$ cat src/rtl/adc_multi_pkg.sv
// Shared types for the multi-channel RC slope ADC.
// Latency: none (types and constant functions only).
// Backpressure: not applicable.
package adc_multi_pkg;

    typedef enum logic [1:0] {
        DISCHARGE = 2'd0,
        CHARGE    = 2'd1,
        EMIT      = 2'd2
    } adc_state_e;

    // Channel index width; a single channel still gets a 1-bit index.
    function automatic int chan_w(input int channels);
        return (channels > 1) ? $clog2(channels) : 1;
    endfunction

endpackage

$ cat src/rtl/adc_prescaler.sv
// Tick generator: one-cycle tick every 2^DIV_LOG2 osc cycles, synchronous restart to phase 0.
// Latency: first tick 2^DIV_LOG2-1 cycles after reset or restart.
// Backpressure: none, free running.
module adc_prescaler #(
    parameter int DIV_LOG2 = 1
) (
    input  logic osc_i,
    input  logic rst_n_i,
    input  logic restart_i,
    output logic tick_o
);

    logic [DIV_LOG2-1:0] cnt_q;
    logic [DIV_LOG2-1:0] cnt_d;

    always_comb begin
        cnt_d = restart_i ? '0 : cnt_q + 1'b1;
    end

    always_ff @(posedge osc_i or negedge rst_n_i) begin
        if (!rst_n_i) begin
            cnt_q <= '0;
        end else begin
            cnt_q <= cnt_d;
        end
    end

    assign tick_o = &cnt_q;

endmodule

$ cat src/rtl/adc_multi.sv
// Multi-channel RC slope ADC: shared charge line, per-channel slope timers, serial tagged result stream.
// Latency: results start 1 cycle after CHARGE ends, one channel per cycle; ADC_MULTI_AVG_EN averages 2^AVG_LOG2 frames.
// Backpressure: out_valid holds with a stable payload; the next DISCHARGE waits for the last channel transfer.
module adc_multi
    import adc_multi_pkg::*;
#(
    parameter int CHANNELS   = 4,
    parameter int OUTSIZE    = 16,
    parameter int SENSE_DIV  = 2,
    parameter int DISCH_LOG2 = 16,
    parameter int AVG_LOG2   = 2
) (
    input  logic                        osc,
    input  logic                        rst_n,
    input  logic [CHANNELS-1:0]         sense,
    output logic                        capacitor,
    output logic                        pot_1,
    output logic                        pot_2,
    output logic [OUTSIZE-1:0]          out_data,
    output logic [chan_w(CHANNELS)-1:0] out_chan,
    output logic                        out_ovf,
    output logic                        out_valid,
    input  logic                        out_ready
);

    localparam int                CW       = chan_w(CHANNELS);
    localparam logic [OUTSIZE-1:0] CNT_MAX  = '1;
    localparam logic [OUTSIZE-1:0] TMO_LAST = CNT_MAX - OUTSIZE'(1);
    localparam logic [CW-1:0]      LAST_IDX = CW'(CHANNELS - 1);

    adc_state_e state_q, state_d;

    logic [CHANNELS-1:0]              sync1_q, sync2_q;
    logic                             tick;
    logic                             enter_disch;
    logic [DISCH_LOG2-1:0]            disch_q, disch_d;
    logic [OUTSIZE-1:0]               tmo_q, tmo_d;
    logic [CHANNELS-1:0][OUTSIZE-1:0] cnt_q, cnt_d, fin_cnt;
    logic [CHANNELS-1:0]              done_q, done_d, chg_done;
    logic [CHANNELS-1:0]              ovf_q, ovf_d, fin_ovf;
    logic                             all_done, timeout, charge_end;
    logic                             frame_last, last_xfer, load;
    logic [CW-1:0]                    idx_q, idx_d, load_idx;
    logic [CHANNELS-1:0][OUTSIZE-1:0] emit_data;
    logic [CHANNELS-1:0]              emit_ovf;

    logic               out_valid_q, out_valid_d;
    logic [OUTSIZE-1:0] out_data_q, out_data_d;
    logic [CW-1:0]      out_chan_q, out_chan_d;
    logic               out_ovf_q, out_ovf_d;

    adc_prescaler #(
        .DIV_LOG2 (SENSE_DIV + 1)
    ) u_prescaler (
        .osc_i     (osc),
        .rst_n_i   (rst_n),
        .restart_i (enter_disch),
        .tick_o    (tick)
    );

    // Per-tick channel update; timeout forces unfinished channels to a saturated result.
    always_comb begin
        fin_cnt  = cnt_q;
        fin_ovf  = ovf_q;
        chg_done = done_q;
        for (int i = 0; i < CHANNELS; i++) begin
            if (!done_q[i]) begin
                if (!sync2_q[i]) begin
                    chg_done[i] = 1'b1;
                end else if (cnt_q[i] != CNT_MAX) begin
                    fin_cnt[i] = cnt_q[i] + 1'b1;
                    if (cnt_q[i] == TMO_LAST) begin
                        fin_ovf[i] = 1'b1;
                    end
                end
            end
        end
        all_done = &chg_done;
        timeout  = (tmo_q == TMO_LAST);
        if (timeout) begin
            for (int i = 0; i < CHANNELS; i++) begin
                if (!chg_done[i]) begin
                    fin_cnt[i] = CNT_MAX;
                    fin_ovf[i] = 1'b1;
                end
            end
        end
    end

    assign charge_end = tick && (all_done || timeout);
    assign last_xfer  = (state_q == EMIT) && out_valid_q && out_ready && (idx_q == LAST_IDX);

    always_ff @(posedge osc or negedge rst_n) begin
        if (!rst_n) begin
            state_q <= DISCHARGE;
        end else begin
            state_q <= state_d;
        end
    end

    always_comb begin
        state_d = state_q;
        case (state_q)
            DISCHARGE: if (tick && (&disch_q)) state_d = CHARGE;
            CHARGE:    if (charge_end) state_d = frame_last ? EMIT : DISCHARGE;
            EMIT:      if (last_xfer) state_d = DISCHARGE;
            default:   state_d = DISCHARGE;
        endcase
    end

    always_comb begin
        capacitor   = (state_q == CHARGE);
        enter_disch = (state_d == DISCHARGE) && (state_q != DISCHARGE);
    end

    always_comb begin
        disch_d     = disch_q;
        tmo_d       = tmo_q;
        cnt_d       = cnt_q;
        done_d      = done_q;
        ovf_d       = ovf_q;
        idx_d       = idx_q;
        load        = 1'b0;
        load_idx    = idx_q;
        out_valid_d = out_valid_q;
        out_data_d  = out_data_q;
        out_chan_d  = out_chan_q;
        out_ovf_d   = out_ovf_q;
        case (state_q)
            DISCHARGE: begin
                if (tick) disch_d = disch_q + 1'b1;
                if (state_d == CHARGE) begin
                    cnt_d  = '0;
                    done_d = '0;
                    ovf_d  = '0;
                    tmo_d  = '0;
                end
            end
            CHARGE: begin
                if (tick) begin
                    cnt_d  = fin_cnt;
                    done_d = chg_done;
                    ovf_d  = fin_ovf;
                    tmo_d  = tmo_q + 1'b1;
                end
                if (charge_end) idx_d = '0;
            end
            EMIT: begin
                // out_valid is low only on the first EMIT cycle, which presents channel 0.
                if (!out_valid_q) begin
                    out_valid_d = 1'b1;
                    load        = 1'b1;
                end else if (out_ready) begin
                    if (idx_q == LAST_IDX) begin
                        out_valid_d = 1'b0;
                    end else begin
                        idx_d    = idx_q + 1'b1;
                        load_idx = idx_q + 1'b1;
                        load     = 1'b1;
                    end
                end
            end
            default: ;
        endcase
        if (load) begin
            out_data_d = emit_data[load_idx];
            out_chan_d = load_idx;
            out_ovf_d  = emit_ovf[load_idx];
        end
        if (enter_disch) disch_d = '0;
    end

    always_ff @(posedge osc or negedge rst_n) begin
        if (!rst_n) begin
            sync1_q     <= '0;
            sync2_q     <= '0;
            disch_q     <= '0;
            tmo_q       <= '0;
            cnt_q       <= '0;
            done_q      <= '0;
            ovf_q       <= '0;
            idx_q       <= '0;
            out_valid_q <= 1'b0;
            out_data_q  <= '0;
            out_chan_q  <= '0;
            out_ovf_q   <= 1'b0;
        end else begin
            sync1_q     <= sense;
            sync2_q     <= sync1_q;
            disch_q     <= disch_d;
            tmo_q       <= tmo_d;
            cnt_q       <= cnt_d;
            done_q      <= done_d;
            ovf_q       <= ovf_d;
            idx_q       <= idx_d;
            out_valid_q <= out_valid_d;
            out_data_q  <= out_data_d;
            out_chan_q  <= out_chan_d;
            out_ovf_q   <= out_ovf_d;
        end
    end

`ifdef ADC_MULTI_AVG_EN
    localparam int              AW         = OUTSIZE + AVG_LOG2;
    localparam int              FW         = AVG_LOG2 + 1;
    localparam logic [FW-1:0]   FRAME_LAST = FW'((1 << AVG_LOG2) - 1);

    logic [CHANNELS-1:0][AW-1:0] acc_q, acc_d;
    logic [CHANNELS-1:0]         aovf_q, aovf_d;
    logic [FW-1:0]               frame_q, frame_d;

    assign frame_last = (frame_q == FRAME_LAST);

    always_comb begin
        acc_d   = acc_q;
        aovf_d  = aovf_q;
        frame_d = frame_q;
        if ((state_q == CHARGE) && charge_end) begin
            for (int i = 0; i < CHANNELS; i++) begin
                acc_d[i] = acc_q[i] + AW'(fin_cnt[i]);
            end
            aovf_d  = aovf_q | fin_ovf;
            frame_d = frame_last ? '0 : frame_q + 1'b1;
        end
        if (last_xfer) begin
            acc_d  = '0;
            aovf_d = '0;
        end
    end

    always_comb begin
        emit_data = '0;
        for (int i = 0; i < CHANNELS; i++) begin
            emit_data[i] = OUTSIZE'(acc_q[i] >> AVG_LOG2);
        end
        emit_ovf = aovf_q;
    end

    always_ff @(posedge osc or negedge rst_n) begin
        if (!rst_n) begin
            acc_q   <= '0;
            aovf_q  <= '0;
            frame_q <= '0;
        end else begin
            acc_q   <= acc_d;
            aovf_q  <= aovf_d;
            frame_q <= frame_d;
        end
    end
`else
    assign frame_last = 1'b1;

    always_comb begin
        emit_data = cnt_q;
        emit_ovf  = ovf_q;
    end
`endif

    assign pot_1     = 1'b1;
    assign pot_2     = 1'b0;
    assign out_data  = out_data_q;
    assign out_chan  = out_chan_q;
    assign out_ovf   = out_ovf_q;
    assign out_valid = out_valid_q;

endmodule

$ cat config.mk
export PLATFORM = asap7
export DESIGN_NAME = adc_multi
export DESIGN_NICKNAME = d
export VERILOG_FILES = /design/src/rtl/adc_multi_pkg.sv /design/src/rtl/adc_prescaler.sv /design/src/rtl/adc_multi.sv
export SDC_FILE = /design/constraint.sdc
export NUM_CORES = 1
export LEC_CHECK = 0
export BUFFER_PORTS_ARGS = -buffer_cell BUFx2_ASAP7_75t_R
export CORE_MARGIN = 2.5
export CORE_UTILIZATION = 30
export CORNER = TC
export DETAILED_ROUTE_END_ITERATION = 12
export PLACE_DENSITY = 0.48
export SYNTH_ARGS = -nofsm -noshare
export SYNTH_HDL_FRONTEND = slang
export SYNTH_HIERARCHICAL = 1
export SYNTH_MINIMUM_KEEP_SIZE = 0
export SYNTH_SLANG_ARGS = --single-unit
export TNS_END_PERCENT = 30
$ cat constraint.sdc
# times in ps, capacitances in fF
create_clock -name osc -period 440 [get_ports osc]
set_input_delay 132 -clock osc [delete_from_list [all_inputs] [get_ports osc]]
set_output_delay 132 -clock osc [all_outputs]
set_load 1 [all_outputs]
* Word-level counts from Yosys, hierarchy flattened
Index checks and enable logic that the tools add are counted.
Word-level totals: output and inout bits 23, ROM bits 0, register bits 139, latch bits 0, RAM bits 0, memories 0, word-level logic and storage cells 143
Operators by class: multiplexer cells 81, shift operators 0, equality and inequality tests 16, reduce and logical (&&, ||, !) cells 20, add/subtract/negate cells 8, multiply operators 0, divide/modulo/power cells 0, bitwise operators 0, magnitude comparators 1
Operators by type and width (count):
- $mux 16 | 22
- $mux 64 | 3
- $pmux 64 s2 | 1
- $add 16x1->16 const B | 6
- $eq 16x16->1 const B | 5
- $ne 16x16->1 const B | 4
- $mux 1 | 35
- $bmux 16 s2 | 1
- $pmux 16 s2 | 1
- $mux 2 | 8
- $mux 4 | 4
- $pmux 4 s2 | 2
- $reduce_and 16->1 | 1
- $reduce_bool 2->1 | 5
- $logic_and 1x1->1 | 6
- $pmux 2 s3 | 1
- $reduce_and 3->1 | 2
- $eq 2x1->1 const B | 2
- $eq 2x2->1 const B | 2
- $logic_not 2->1 | 2
- $ne 2x1->1 const B | 2
- $pmux 2 s2 | 1
- $reduce_and 2->1 | 2
- $reduce_and 4->1 | 1
- 7 further kinds | 7

* Longest topological paths before layout
Gate-level depths: netlist of the first run.
word-level depth 11, gate-level depth with buffers 9, gate-level depth less buffers 8

* Cells and area by module
Netlist of the first run, hierarchy kept.
By module, submodules not included:
- adc_multi | cells an instance 864, seq. area each 51.555 um^2, area each 120.139 um^2, instances 1
- adc_prescaler | cells an instance 12, seq. area each 1.137 um^2, area each 1.925 um^2, instances 1

* Worst setup path after synthesis of the first run
No wires, ideal clock.
path kind register to register, start point reg u_prescaler.cnt_q[0], end point reg, netlist name cnt_q[0], slack 59.9 ps, setup time 8.5 ps, required time 431.5 ps, arrival time 371.6 ps, period minus slack after synthesis 380.1 ps, stages on the path, launching flop included 10, cell sequence DFFASRHQNx1 > OR3x1 > INVx1 > NAND3x2 > OR4x1 > OR4x1 > OR2x2 > BUFx6f > BUFx2 > OA211x2
RTL lines:
- start: declaration | RTL line adc_prescaler.sv:13 | logic [DIV_LOG2-1:0] cnt_q;
- start signal: assignment | RTL line adc_prescaler.sv:24 | cnt_q <= cnt_d;

* Worst setup path in the final report of the first run
start point reg state_q[1], end point out capacitor
On the way: word-level cells in the longest chain between the ends 1
RTL lines:
- start: declaration | RTL line adc_multi.sv:31 | adc_state_e state_q, state_d;
- start signal: assignment | RTL line adc_multi.sv:97 | state_q <= state_d;
- $eq 2x1->1 | RTL line adc_multi.sv:112 | capacitor = (state_q == CHARGE);
- end: declaration | RTL line adc_multi.sv:16 | output logic capacitor,
Every way passes these cells.

==> impl_metrics.json, run 1 <==
{
  "place_hpwl_um": 2170,
  "core_area_um2": 396,
  "area_growth_pct": 13.4,
  "dieArea_um2": 634,
  "setup_ws_ps": 31.4,
  "tritoncts": "done",
  "pin_count": 30,
  "critical_path_arrival_ps": 277,
  "drtIter0Drc": 249,
  "max_slew.worst_pin.slew_ps": 184,
  "final_area_um2": 138,
  "clockBufferDepth": 2,
  "cap_violations": 0,
  "clockRootBuffer": "BUFx4",
  "drive_gt1_share_pct": 18.9,
  "route.detailed.drc": 0,
  "timing.fmax_mhz": 2450,
  "p_total_mw": 0.625,
  "rows": 73,
  "final_common_cell": "TIEHIx1",
  "synth-seq-cells": 139,
  "cp-start-kind": "flip-flop",
  "n_fill_cell": 1897,
  "fin_skew_ps": 7.05,
  "wl_per_cell_um": 2.58,
  "gp_congestion": 0.549,
  "cts.htree.levels": 4,
  "via_count": 9157,
  "power.density_mw_per_mm2": 4510,
  "diodes": 0,
  "cts_buffers": 17,
  "die_h_um": 25.2,
  "track_usage_pct": 5.80,
  "p_leak_nw": 109,
  "synth_area_leaders": "DFFASRHQNx1, AO21x1, OR4x1, AND3x1, OR3x1",
  "rsz0062_at_grt": "no",
  "drt_pass1_iterations": 6,
  "tns_ps": 0,
  "dp_slack_ps": 41.6,
  "ys_types": 37,
  "gr-total-overflow": 0,
  "maxSlewViolCount": 0,
  "slew_headroom_pct": 42.5,
  "cts_hold_buf": 0,
  "cp-end-kind": "output pin",
  "ys_warn_count": 33,
  "avgSynthCellArea_um2": 0.139,
  "grt_max_degree": 62,
  "hold_viol_final": 0,
  "final-setup-viol-count": 0,
  "synthesis.area_um2": 122,
  "worstHoldPathType": "input port to flip-flop",
  "antenna_left": 0,
  "grt_pass1_vias": 7877,
  "synth_top_cell_by_area": "DFFASRHQNx1",
  "worstPathMaxFanout": 6,
  "cp_data_required_time_ps": 308,
  "min_period_ps": 409,
  "status": "finished, final reports clean",
  "post_cts_resized": 0,
  "io_buffers": 27,
  "period_share_pct": 92.9,
  "start_util_pct": 30.8,
  "cts_setup_buffers": 0,
  "ir_worst_vdd_mv": 2.47,
  "final_nets": 1045,
  "vias_per_cell": 7.65,
  "crit_type": "flip-flop to output pin",
  "clk_latency_ps": 89,
  "drt-total-wl_um": 3090,
  "grt_first_pass_wirelength_um": 4660,
  "yosysSeqAreaShare_pct": 43.2,
  "clkSlewWorstSetupHoldPaths_ps": 15,
  "die_w_um": 25.2,
  "place_area_um2": 133,
  "final_cell_mix": "TIEHIx1, DFFASRHQNx1, AO21x1, INVx1",
  "syn_inst": 876,
  "clock_sinks": 139,
  "netlist.area_leader.share_pct": 43.2
}
-- cells in the mapped netlist --
cell type and count:
AND2x2 44, AND3x1 64, AND3x2 1, AND4x1 6, AND5x1 3, AO21x1 98
AO221x1 4, AO22x1 8, AO32x1 10, AO33x2 1, AOI211x1 9, AOI21x1 18
AOI221x1 17, BUFx2 42, BUFx3 3, BUFx6f 1, DFFASRHQNx1 139, INVx1 88
NAND2x1 39, NAND2x2 1, NAND3x2 1, NOR2x1 31, NOR3x1 5, OA211x2 14
OA21x2 24, OA221x2 1, OAI21x1 31, OAI22x1 8, OR2x2 17, OR3x1 64
OR4x1 57, OR5x1 11, TIEHIx1 2, TIELOx1 1, XNOR2x2 2, XOR2x1 1
XOR2x2 10
-- layout make-up --
class	count	area [um^2]	share of cell area [%]
Tap cell	146	4.26	3.07
Inverter	88	3.85	2.78
Clock inverter	8	0.642	0.463
Multi-Input combinational cell	600	61.9	44.7
Sequential cell	139	52.7	38.1
Clock buffer	24	4.61	3.33
Tie cell	141	6.17	4.45
Timing Repair Buffer	51	4.33	3.13
-- registers in the layout, summed over array words and instances, names as in the netlist, 4 cells and up --
name,cells
emit_ovf,4
disch_q,16
tmo_q,16
done_q,4
out_data,16
sync1_q,4
cnt_q,64
sync2_q,4
-- worst max-delay path, stage by stage, from the launching register on --
cell and delay [ps]:
DFFASRHQNx1 84, NAND2x1 37, INVx1 35, BUFx2 31
-- report_power, final --
part | internal [mW] | switching [mW] | total [mW]
sequential | 0.225 | 0.000764 | 0.226
clock | 0.222 | 0.155 | 0.377
combinational | 0.00261 | 0.0193 | 0.0220
total | 0.450 | 0.175 | 0.625
-- final timing paths --
kind / from / end / slack, ps / cells after the start
worst max-delay path: state_q[1] / capacitor / 31 / 3
worst max register to register: u_prescaler/cnt_q[0] / cnt_q[38] / 37 / 8
max in group asynchronous: rst_n / sync2_q[2] / 264 / 2
worst min register to register: sync1_q[3] / sync2_q[3] / 47 / 1
min in group asynchronous: rst_n / cnt_q[30] / 60 / 1
worst min-delay path: sense[0] / sync1_q[0] / 46 / 1
-- metal layers --
| metal | wire, um | track usage (%) |
|---|---|---|
| M2 | 1340 | 14.3 |
| M3 | 1470 | 11.1 |
| M4 | 219 | 1.34 |
| M5 | 57 | 1.52 |
| M6 | 0 | 0 |
| M7 | 0 | 0 |
-- metrics by stage --
step	cells	hold WS, ps	utilization, %
after detailed placement	1163	47.4	33.6
after CTS	1195	40.2	34.9
final	1197	45.9	35.0
after global placement	1163	47.4	33.6
after global routing	1197	36.6	35.0
after floorplan	1014	46.6	-
-- logic make-up (layout without fill, tap and decap cells) --
group                  count (synthesis)  in the layout  synth area share (%)
AND/OR/NAND/NOR                      344            344                  26.3
AO/OA/AOI/OAI                        243            243                  22.7
flip-flops                           139            139                  43.2
buffers and inverters                134            171                  6.00
XOR/XNOR                              13             13                  1.72
other                                  3            141                 0.108
(Power assumes the default switching activity.)
==> inputs of run 2 (changes only) <==
--- a/config.mk
+++ b/config.mk
@@ -10,7 +10,8 @@
 export CORE_UTILIZATION = 30
 export CORNER = TC
 export DETAILED_ROUTE_END_ITERATION = 12
-export PLACE_DENSITY = 0.48
+export GPL_TIMING_DRIVEN = 0
+export PLACE_DENSITY = 0.49
 export SYNTH_ARGS = -nofsm -noshare
 export SYNTH_HDL_FRONTEND = slang
 export SYNTH_HIERARCHICAL = 1
==> constraint.sdc (replaced) <==
# times in ps, capacitances in fF
create_clock -name osc -period 335 [get_ports osc]
set_input_delay 100.5 -clock osc [delete_from_list [all_inputs] [get_ports osc]]
set_output_delay 100.5 -clock osc [all_outputs]
set_load 1 [all_outputs]
==> impl_metrics.json, run 2 (synthesis gave the netlist of run 1 again) <==
{
  "clockRootBuffer": "BUFx4",
  "worstSetupPathDepth": 9,
  "maxSlewViolCount": 0,
  "crit_type": "flip-flop to flip-flop",
  "pin_count": 30,
  "regMostFlops": "cnt_q",
  "cp_data_required_time_ps": 413,
  "final-setup-viol-count": 52,
  "period_share_pct": 107,
  "wl_per_cell_um": 2.74,
  "route.detailed.drc": 0,
  "drtIter0Drc": 269,
  "max_slew.worst_pin.slew_ps": 132,
  "start_util_pct": 30.8,
  "wl_m2_um": 1480,
  "via_count": 9598,
  "cts_hold_buf": 0,
  "clock_sinks": 139,
  "place_hpwl_um": 2460,
  "fin_skew_ps": 5.93,
  "violations": "setup timing",
  "rsz0062_at_grt": "yes",
  "vias_per_cell": 7.62,
  "min_period_ps": 359,
  "worstPathMaxFanout": 5,
  "ir_worst_vdd_mv": 2.37,
  "status": "finished, violations left",
  "slowest_stage": "DFFASRHQNx1",
  "clk_latency_ps": 87,
  "final_area_um2": 147,
  "wl_m3_um": 1660,
  "rows": 73,
  "antenna_left": 0,
  "core_area_um2": 396,
  "rr_worst_depth": 9,
  "cap_violations": 0,
  "cp_slowest_stage_delay_ps": 63,
  "n_fill_cell": 1957,
  "routed.top_layer": "M5",
  "routed-wl-m4_um": 259,
  "timing.fmax_mhz": 2790,
  "area_growth_pct": 20.5,
  "gr-total-overflow": 0,
  "grt_pass1_vias": 8048,
  "gp_congestion": 0.561,
  "rrSetupSlack_ps": -24,
  "clkSlewWorstSetupHoldPaths_ps": 16,
  "power.density_mw_per_mm2": 5730,
  "critical_path_arrival_ps": 436,
  "cts.htree.levels": 4,
  "cpLargestDelayFamily": "simple AND/OR/NAND/NOR gates",
  "cp_num_buf_inv": 2,
  "dieArea_um2": 634,
  "cts_buffers": 17,
  "drive_gt1_share_pct": 24.9,
  "cp_cell_sequence": "OR3x1, INVx3, NAND3x2, OR4x1, OR4x1, OR2x2, BUFx6f, OA211x2, OR3x1",
  "drt_pass1_iterations": 4,
  "multi_input_area_um2": 62.7,
  "seq_area_um2": 52.7,
  "io_buffers": 27,
  "clockBufferDepth": 2,
  "hold_viol_final": 0,
  "diodes": 0,
  "grt_max_degree": 54,
  "final_cell_mix": "TIEHIx1, DFFASRHQNx1, AO21x1, INVx1, AND3x1",
  "cp-start-kind": "flip-flop",
  "setup_ws_ps": -23.7,
  "grt_first_pass_wirelength_um": 5070,
  "final_nets": 1108,
  "whs_path_depth": 1,
  "slew_headroom_pct": 58.8,
  "drt-total-wl_um": 3460,
  "cp-end-kind": "flip-flop",
  "dp_slack_ps": -78.4,
  "die_w_um": 25.2,
  "die_h_um": 25.2,
  "final_common_cell": "TIEHIx1",
  "largest_reg_flops": 64,
  "worstHoldPathType": "input port to flip-flop",
  "place_area_um2": 135,
  "p_leak_nw": 130,
  "tritoncts": "done",
  "track_usage_pct": 6.43
}
[run 2: worst paths after layout]
check | startpoint | endpoint
min reg2reg | sync1_q[1] | sync2_q[1]
min | sense[1] | sync1_q[1]
min in group asynchronous | rst_n | u_prescaler/cnt_q[1]
max in group asynchronous | rst_n | tmo_q[5]
max | u_prescaler/cnt_q[2] | cnt_q[39]
max reg2reg | u_prescaler/cnt_q[2] | cnt_q[39]
[run 2: layout make-up]
| class | count | area share [%] |
|---|---|---|
| clock inverter | 3 | 0.149 |
| tap | 146 | 2.89 |
| tie | 141 | 4.19 |
| inverter | 88 | 2.67 |
| clock buffer | 29 | 3.59 |
| buffer | 45 | 3.33 |
| timing repair buffer | 69 | 4.76 |
| sequential | 139 | 35.8 |
| multi-input combinational | 600 | 42.6 |
[run 2: what timing repair did]
item	in CTS	in global routing
resized for setup	40	35
pin swaps	16	28
cloned	0	2
hold endpoints to repair	0	0
setup endpoints to repair	116	94
setup buffers	29	9
[run 2: worst reg2reg max path: cells and delay by family (launching register included)]
family,cells,stage delay [ps]
buffers and inverters,2,41
DFF,1,63
and+or+nand+nor,6,208
AOI/OAI and AO/OA,1,39
[run 2: where the power goes]
part	internal, mW	switching [mW]	leakage, nW
logic	0.00572	0.0254	101
registers	0.296	0.00103	21.2
clock network	0.319	0.195	7.89
total	0.621	0.221	130
[run 2: metrics by stage]
stage	power, mW	util, %	setup TNS (ps)	cells	hold WS (ps)
global placement	0.332	33.9	-8425	1187	46.9
floorplan	0.320	-	-431	1014	46.6
CTS	0.851	36.5	-720	1249	10.4
detailed placement	0.335	34.2	-4929	1189	47.0
finish	0.842	37.2	-637	1260	14.2
global route	0.870	37.2	-1285	1260	6.55
[run 2: metal layers]
layer,track usage [%],vias to the layer above
M1,-,3461
M2,15.9,5562
M3,12.5,537
M4,1.51,38
M5,1.31,0
M6,0,0
M7,0,-
==> inputs of run 3 (changes only) <==
==> constraint.sdc (replaced) <==
# times in ps, capacitances in fF
create_clock -name osc -period 335 [get_ports osc]
set_input_delay 100.5 -clock osc [delete_from_list [all_inputs] [get_ports osc]]
set_output_delay 100.5 -clock osc [all_outputs]
set_load 5 [all_outputs]
==> impl_metrics.json, run 3 (synthesis gave the netlist of run 1 again) <==
{
  "final_cell_mix": "TIEHIx1, DFFASRHQNx1, AO21x1, INVx1, AND3x1",
  "violations": "setup timing",
  "cp_data_required_time_ps": 413,
  "cap_violations": 0,
  "die_w_um": 25.2,
  "worstPathMaxFanout": 5,
  "vias_per_cell": 7.59,
  "diodes": 0,
  "clockBufferDepth": 2,
  "regMostFlops": "cnt_q",
  "cp_slowest_stage_delay_ps": 62,
  "grt_pass1_vias": 8048,
  "route.detailed.drc": 0,
  "grt_max_degree": 54,
  "tritoncts": "done",
  "core_area_um2": 396,
  "hold_ws_ps": 14.5,
  "startpoint": "u_prescaler/cnt_q[1]",
  "period_share_pct": 107,
  "dieArea_um2": 634,
  "cts_buffers": 17,
  "io_buffers": 27,
  "area_growth_pct": 20.5,
  "pin_count": 30,
  "wl_per_cell_um": 2.74,
  "rows": 73,
  "place_hpwl_um": 2460,
  "cp_cell_sequence": "OR3x1, INVx3, NAND3x2, OR4x1, OR4x1, OR2x2, BUFx6f, OA211x2, OR3x1",
  "power.density_mw_per_mm2": 5730,
  "max_slew.worst_pin.slew_ps": 133,
  "grt_first_pass_wirelength_um": 5070,
  "maxSlewViolCount": 0,
  "die_h_um": 25.2,
  "drt_pass1_iterations": 4,
  "wl_m3_um": 1660,
  "largest_reg_flops": 64,
  "finalNonFillerCells": 1260,
  "ir_worst_vdd_mv": 2.36,
  "rsz0062_at_grt": "yes",
  "start_util_pct": 30.8,
  "worstHoldPathType": "input port to flip-flop",
  "dp_slack_ps": -78.4,
  "hold_viol_final": 0,
  "final-setup-viol-count": 52,
  "cp-end-kind": "flip-flop",
  "r2r-start": "u_prescaler/cnt_q[1]",
  "cts.htree.levels": 4,
  "clockRootBuffer": "BUFx4",
  "timing.fmax_mhz": 2790,
  "cts_hold_buf": 0,
  "wl_m2_um": 1480,
  "drive_gt1_share_pct": 24.8,
  "via_count": 9567,
  "clkSlewWorstSetupHoldPaths_ps": 16,
  "routed-wl-m4_um": 258,
  "crit_type": "flip-flop to flip-flop",
  "final_common_cell": "TIEHIx1",
  "final_nets": 1108,
  "clk_latency_ps": 87,
  "status": "finished, violations left",
  "gr-total-overflow": 0,
  "antenna_left": 0,
  "track_usage_pct": 6.43,
  "clock_sinks": 139,
  "min_period_ps": 358,
  "p_leak_nw": 130,
  "slowest_stage": "DFFASRHQNx1",
  "setup_ws_ps": -23.2,
  "gp_congestion": 0.561,
  "drt-total-wl_um": 3460,
  "critical_path_arrival_ps": 436,
  "drtIter0Drc": 243,
  "fin_skew_ps": 6.08,
  "routed.top_layer": "M5",
  "p_total_mw": 0.843,
  "hold_path_startpoint": "sense[1]",
  "slew_headroom_pct": 58.4,
  "dp.cells": 1189,
  "cp-start-kind": "flip-flop"
}
[run 3: stage by stage]
step                setup TNS, ps  area, um^2  util, %
finish                       -627         147     37.2
global route                -1299         147     37.2
CTS                          -718         145     36.6
detailed placement          -4929         135     34.2
global placement            -8425         134     33.9
floorplan                    -431         128        -
[run 3: critical path: cells and delay by family, from the launching register on]
kind | cells | cell delay, ps
AND/OR/NAND/NOR | 6 | 205
AO/OA/AOI/OAI | 1 | 37
buffers and inverters | 2 | 40
flip-flops | 1 | 62
[run 3: power breakdown]
group / switching [mW] / total [mW] / leakage, nW / internal, mW
registers: 0.00103 / 0.297 / 21.2 / 0.296
clock network: 0.194 / 0.514 / 7.89 / 0.319
logic: 0.0259 / 0.0318 / 101 / 0.00573
total: 0.221 / 0.843 / 130 / 0.621
[run 3: area by class of cell]
type / instances / area [um^2]
fillers: 1961 / 249
multi-input cells: 600 / 62.6
flip-flops and latches: 139 / 52.7
repair buffers: 69 / 7.07
tie cells: 141 / 6.17
clock buffers: 29 / 5.28
plain buffers: 45 / 4.90
well taps: 146 / 4.26
inverters: 88 / 3.92
clock inverters: 3 / 0.219
[run 3: final timing paths]
kind / slack, ps / depth (start not counted) / endpoint
worst min register to register: 46 / 1 / sync2_q[1]
worst min-delay path: 15 / 1 / sync1_q[1]
max in group asynchronous: 180 / 2 / tmo_q[5]
min in group asynchronous: 38 / 1 / u_prescaler/cnt_q[1]
worst max register to register: -23 / 9 / cnt_q[39]
worst max-delay path: -23 / 9 / cnt_q[39]
[run 3: metal layers]
layer,vias up,global-route usage (%)
M1,3461,-
M2,5552,15.8
M3,514,12.5
M4,40,1.51
M5,0,1.31
M6,0,0
M7,-,0
[run 3: timing repair]
| action | 4_1_cts | 5_1_grt |
|---|---|---|
| pin swaps | 16 | 24 |
| endpoints found under the hold margin | 0 | 0 |
| setup buffers | 30 | 8 |
| gates resized for setup | 43 | 33 |
| endpoints found under the setup margin | 116 | 94 |
| gates cloned | 0 | 2 |
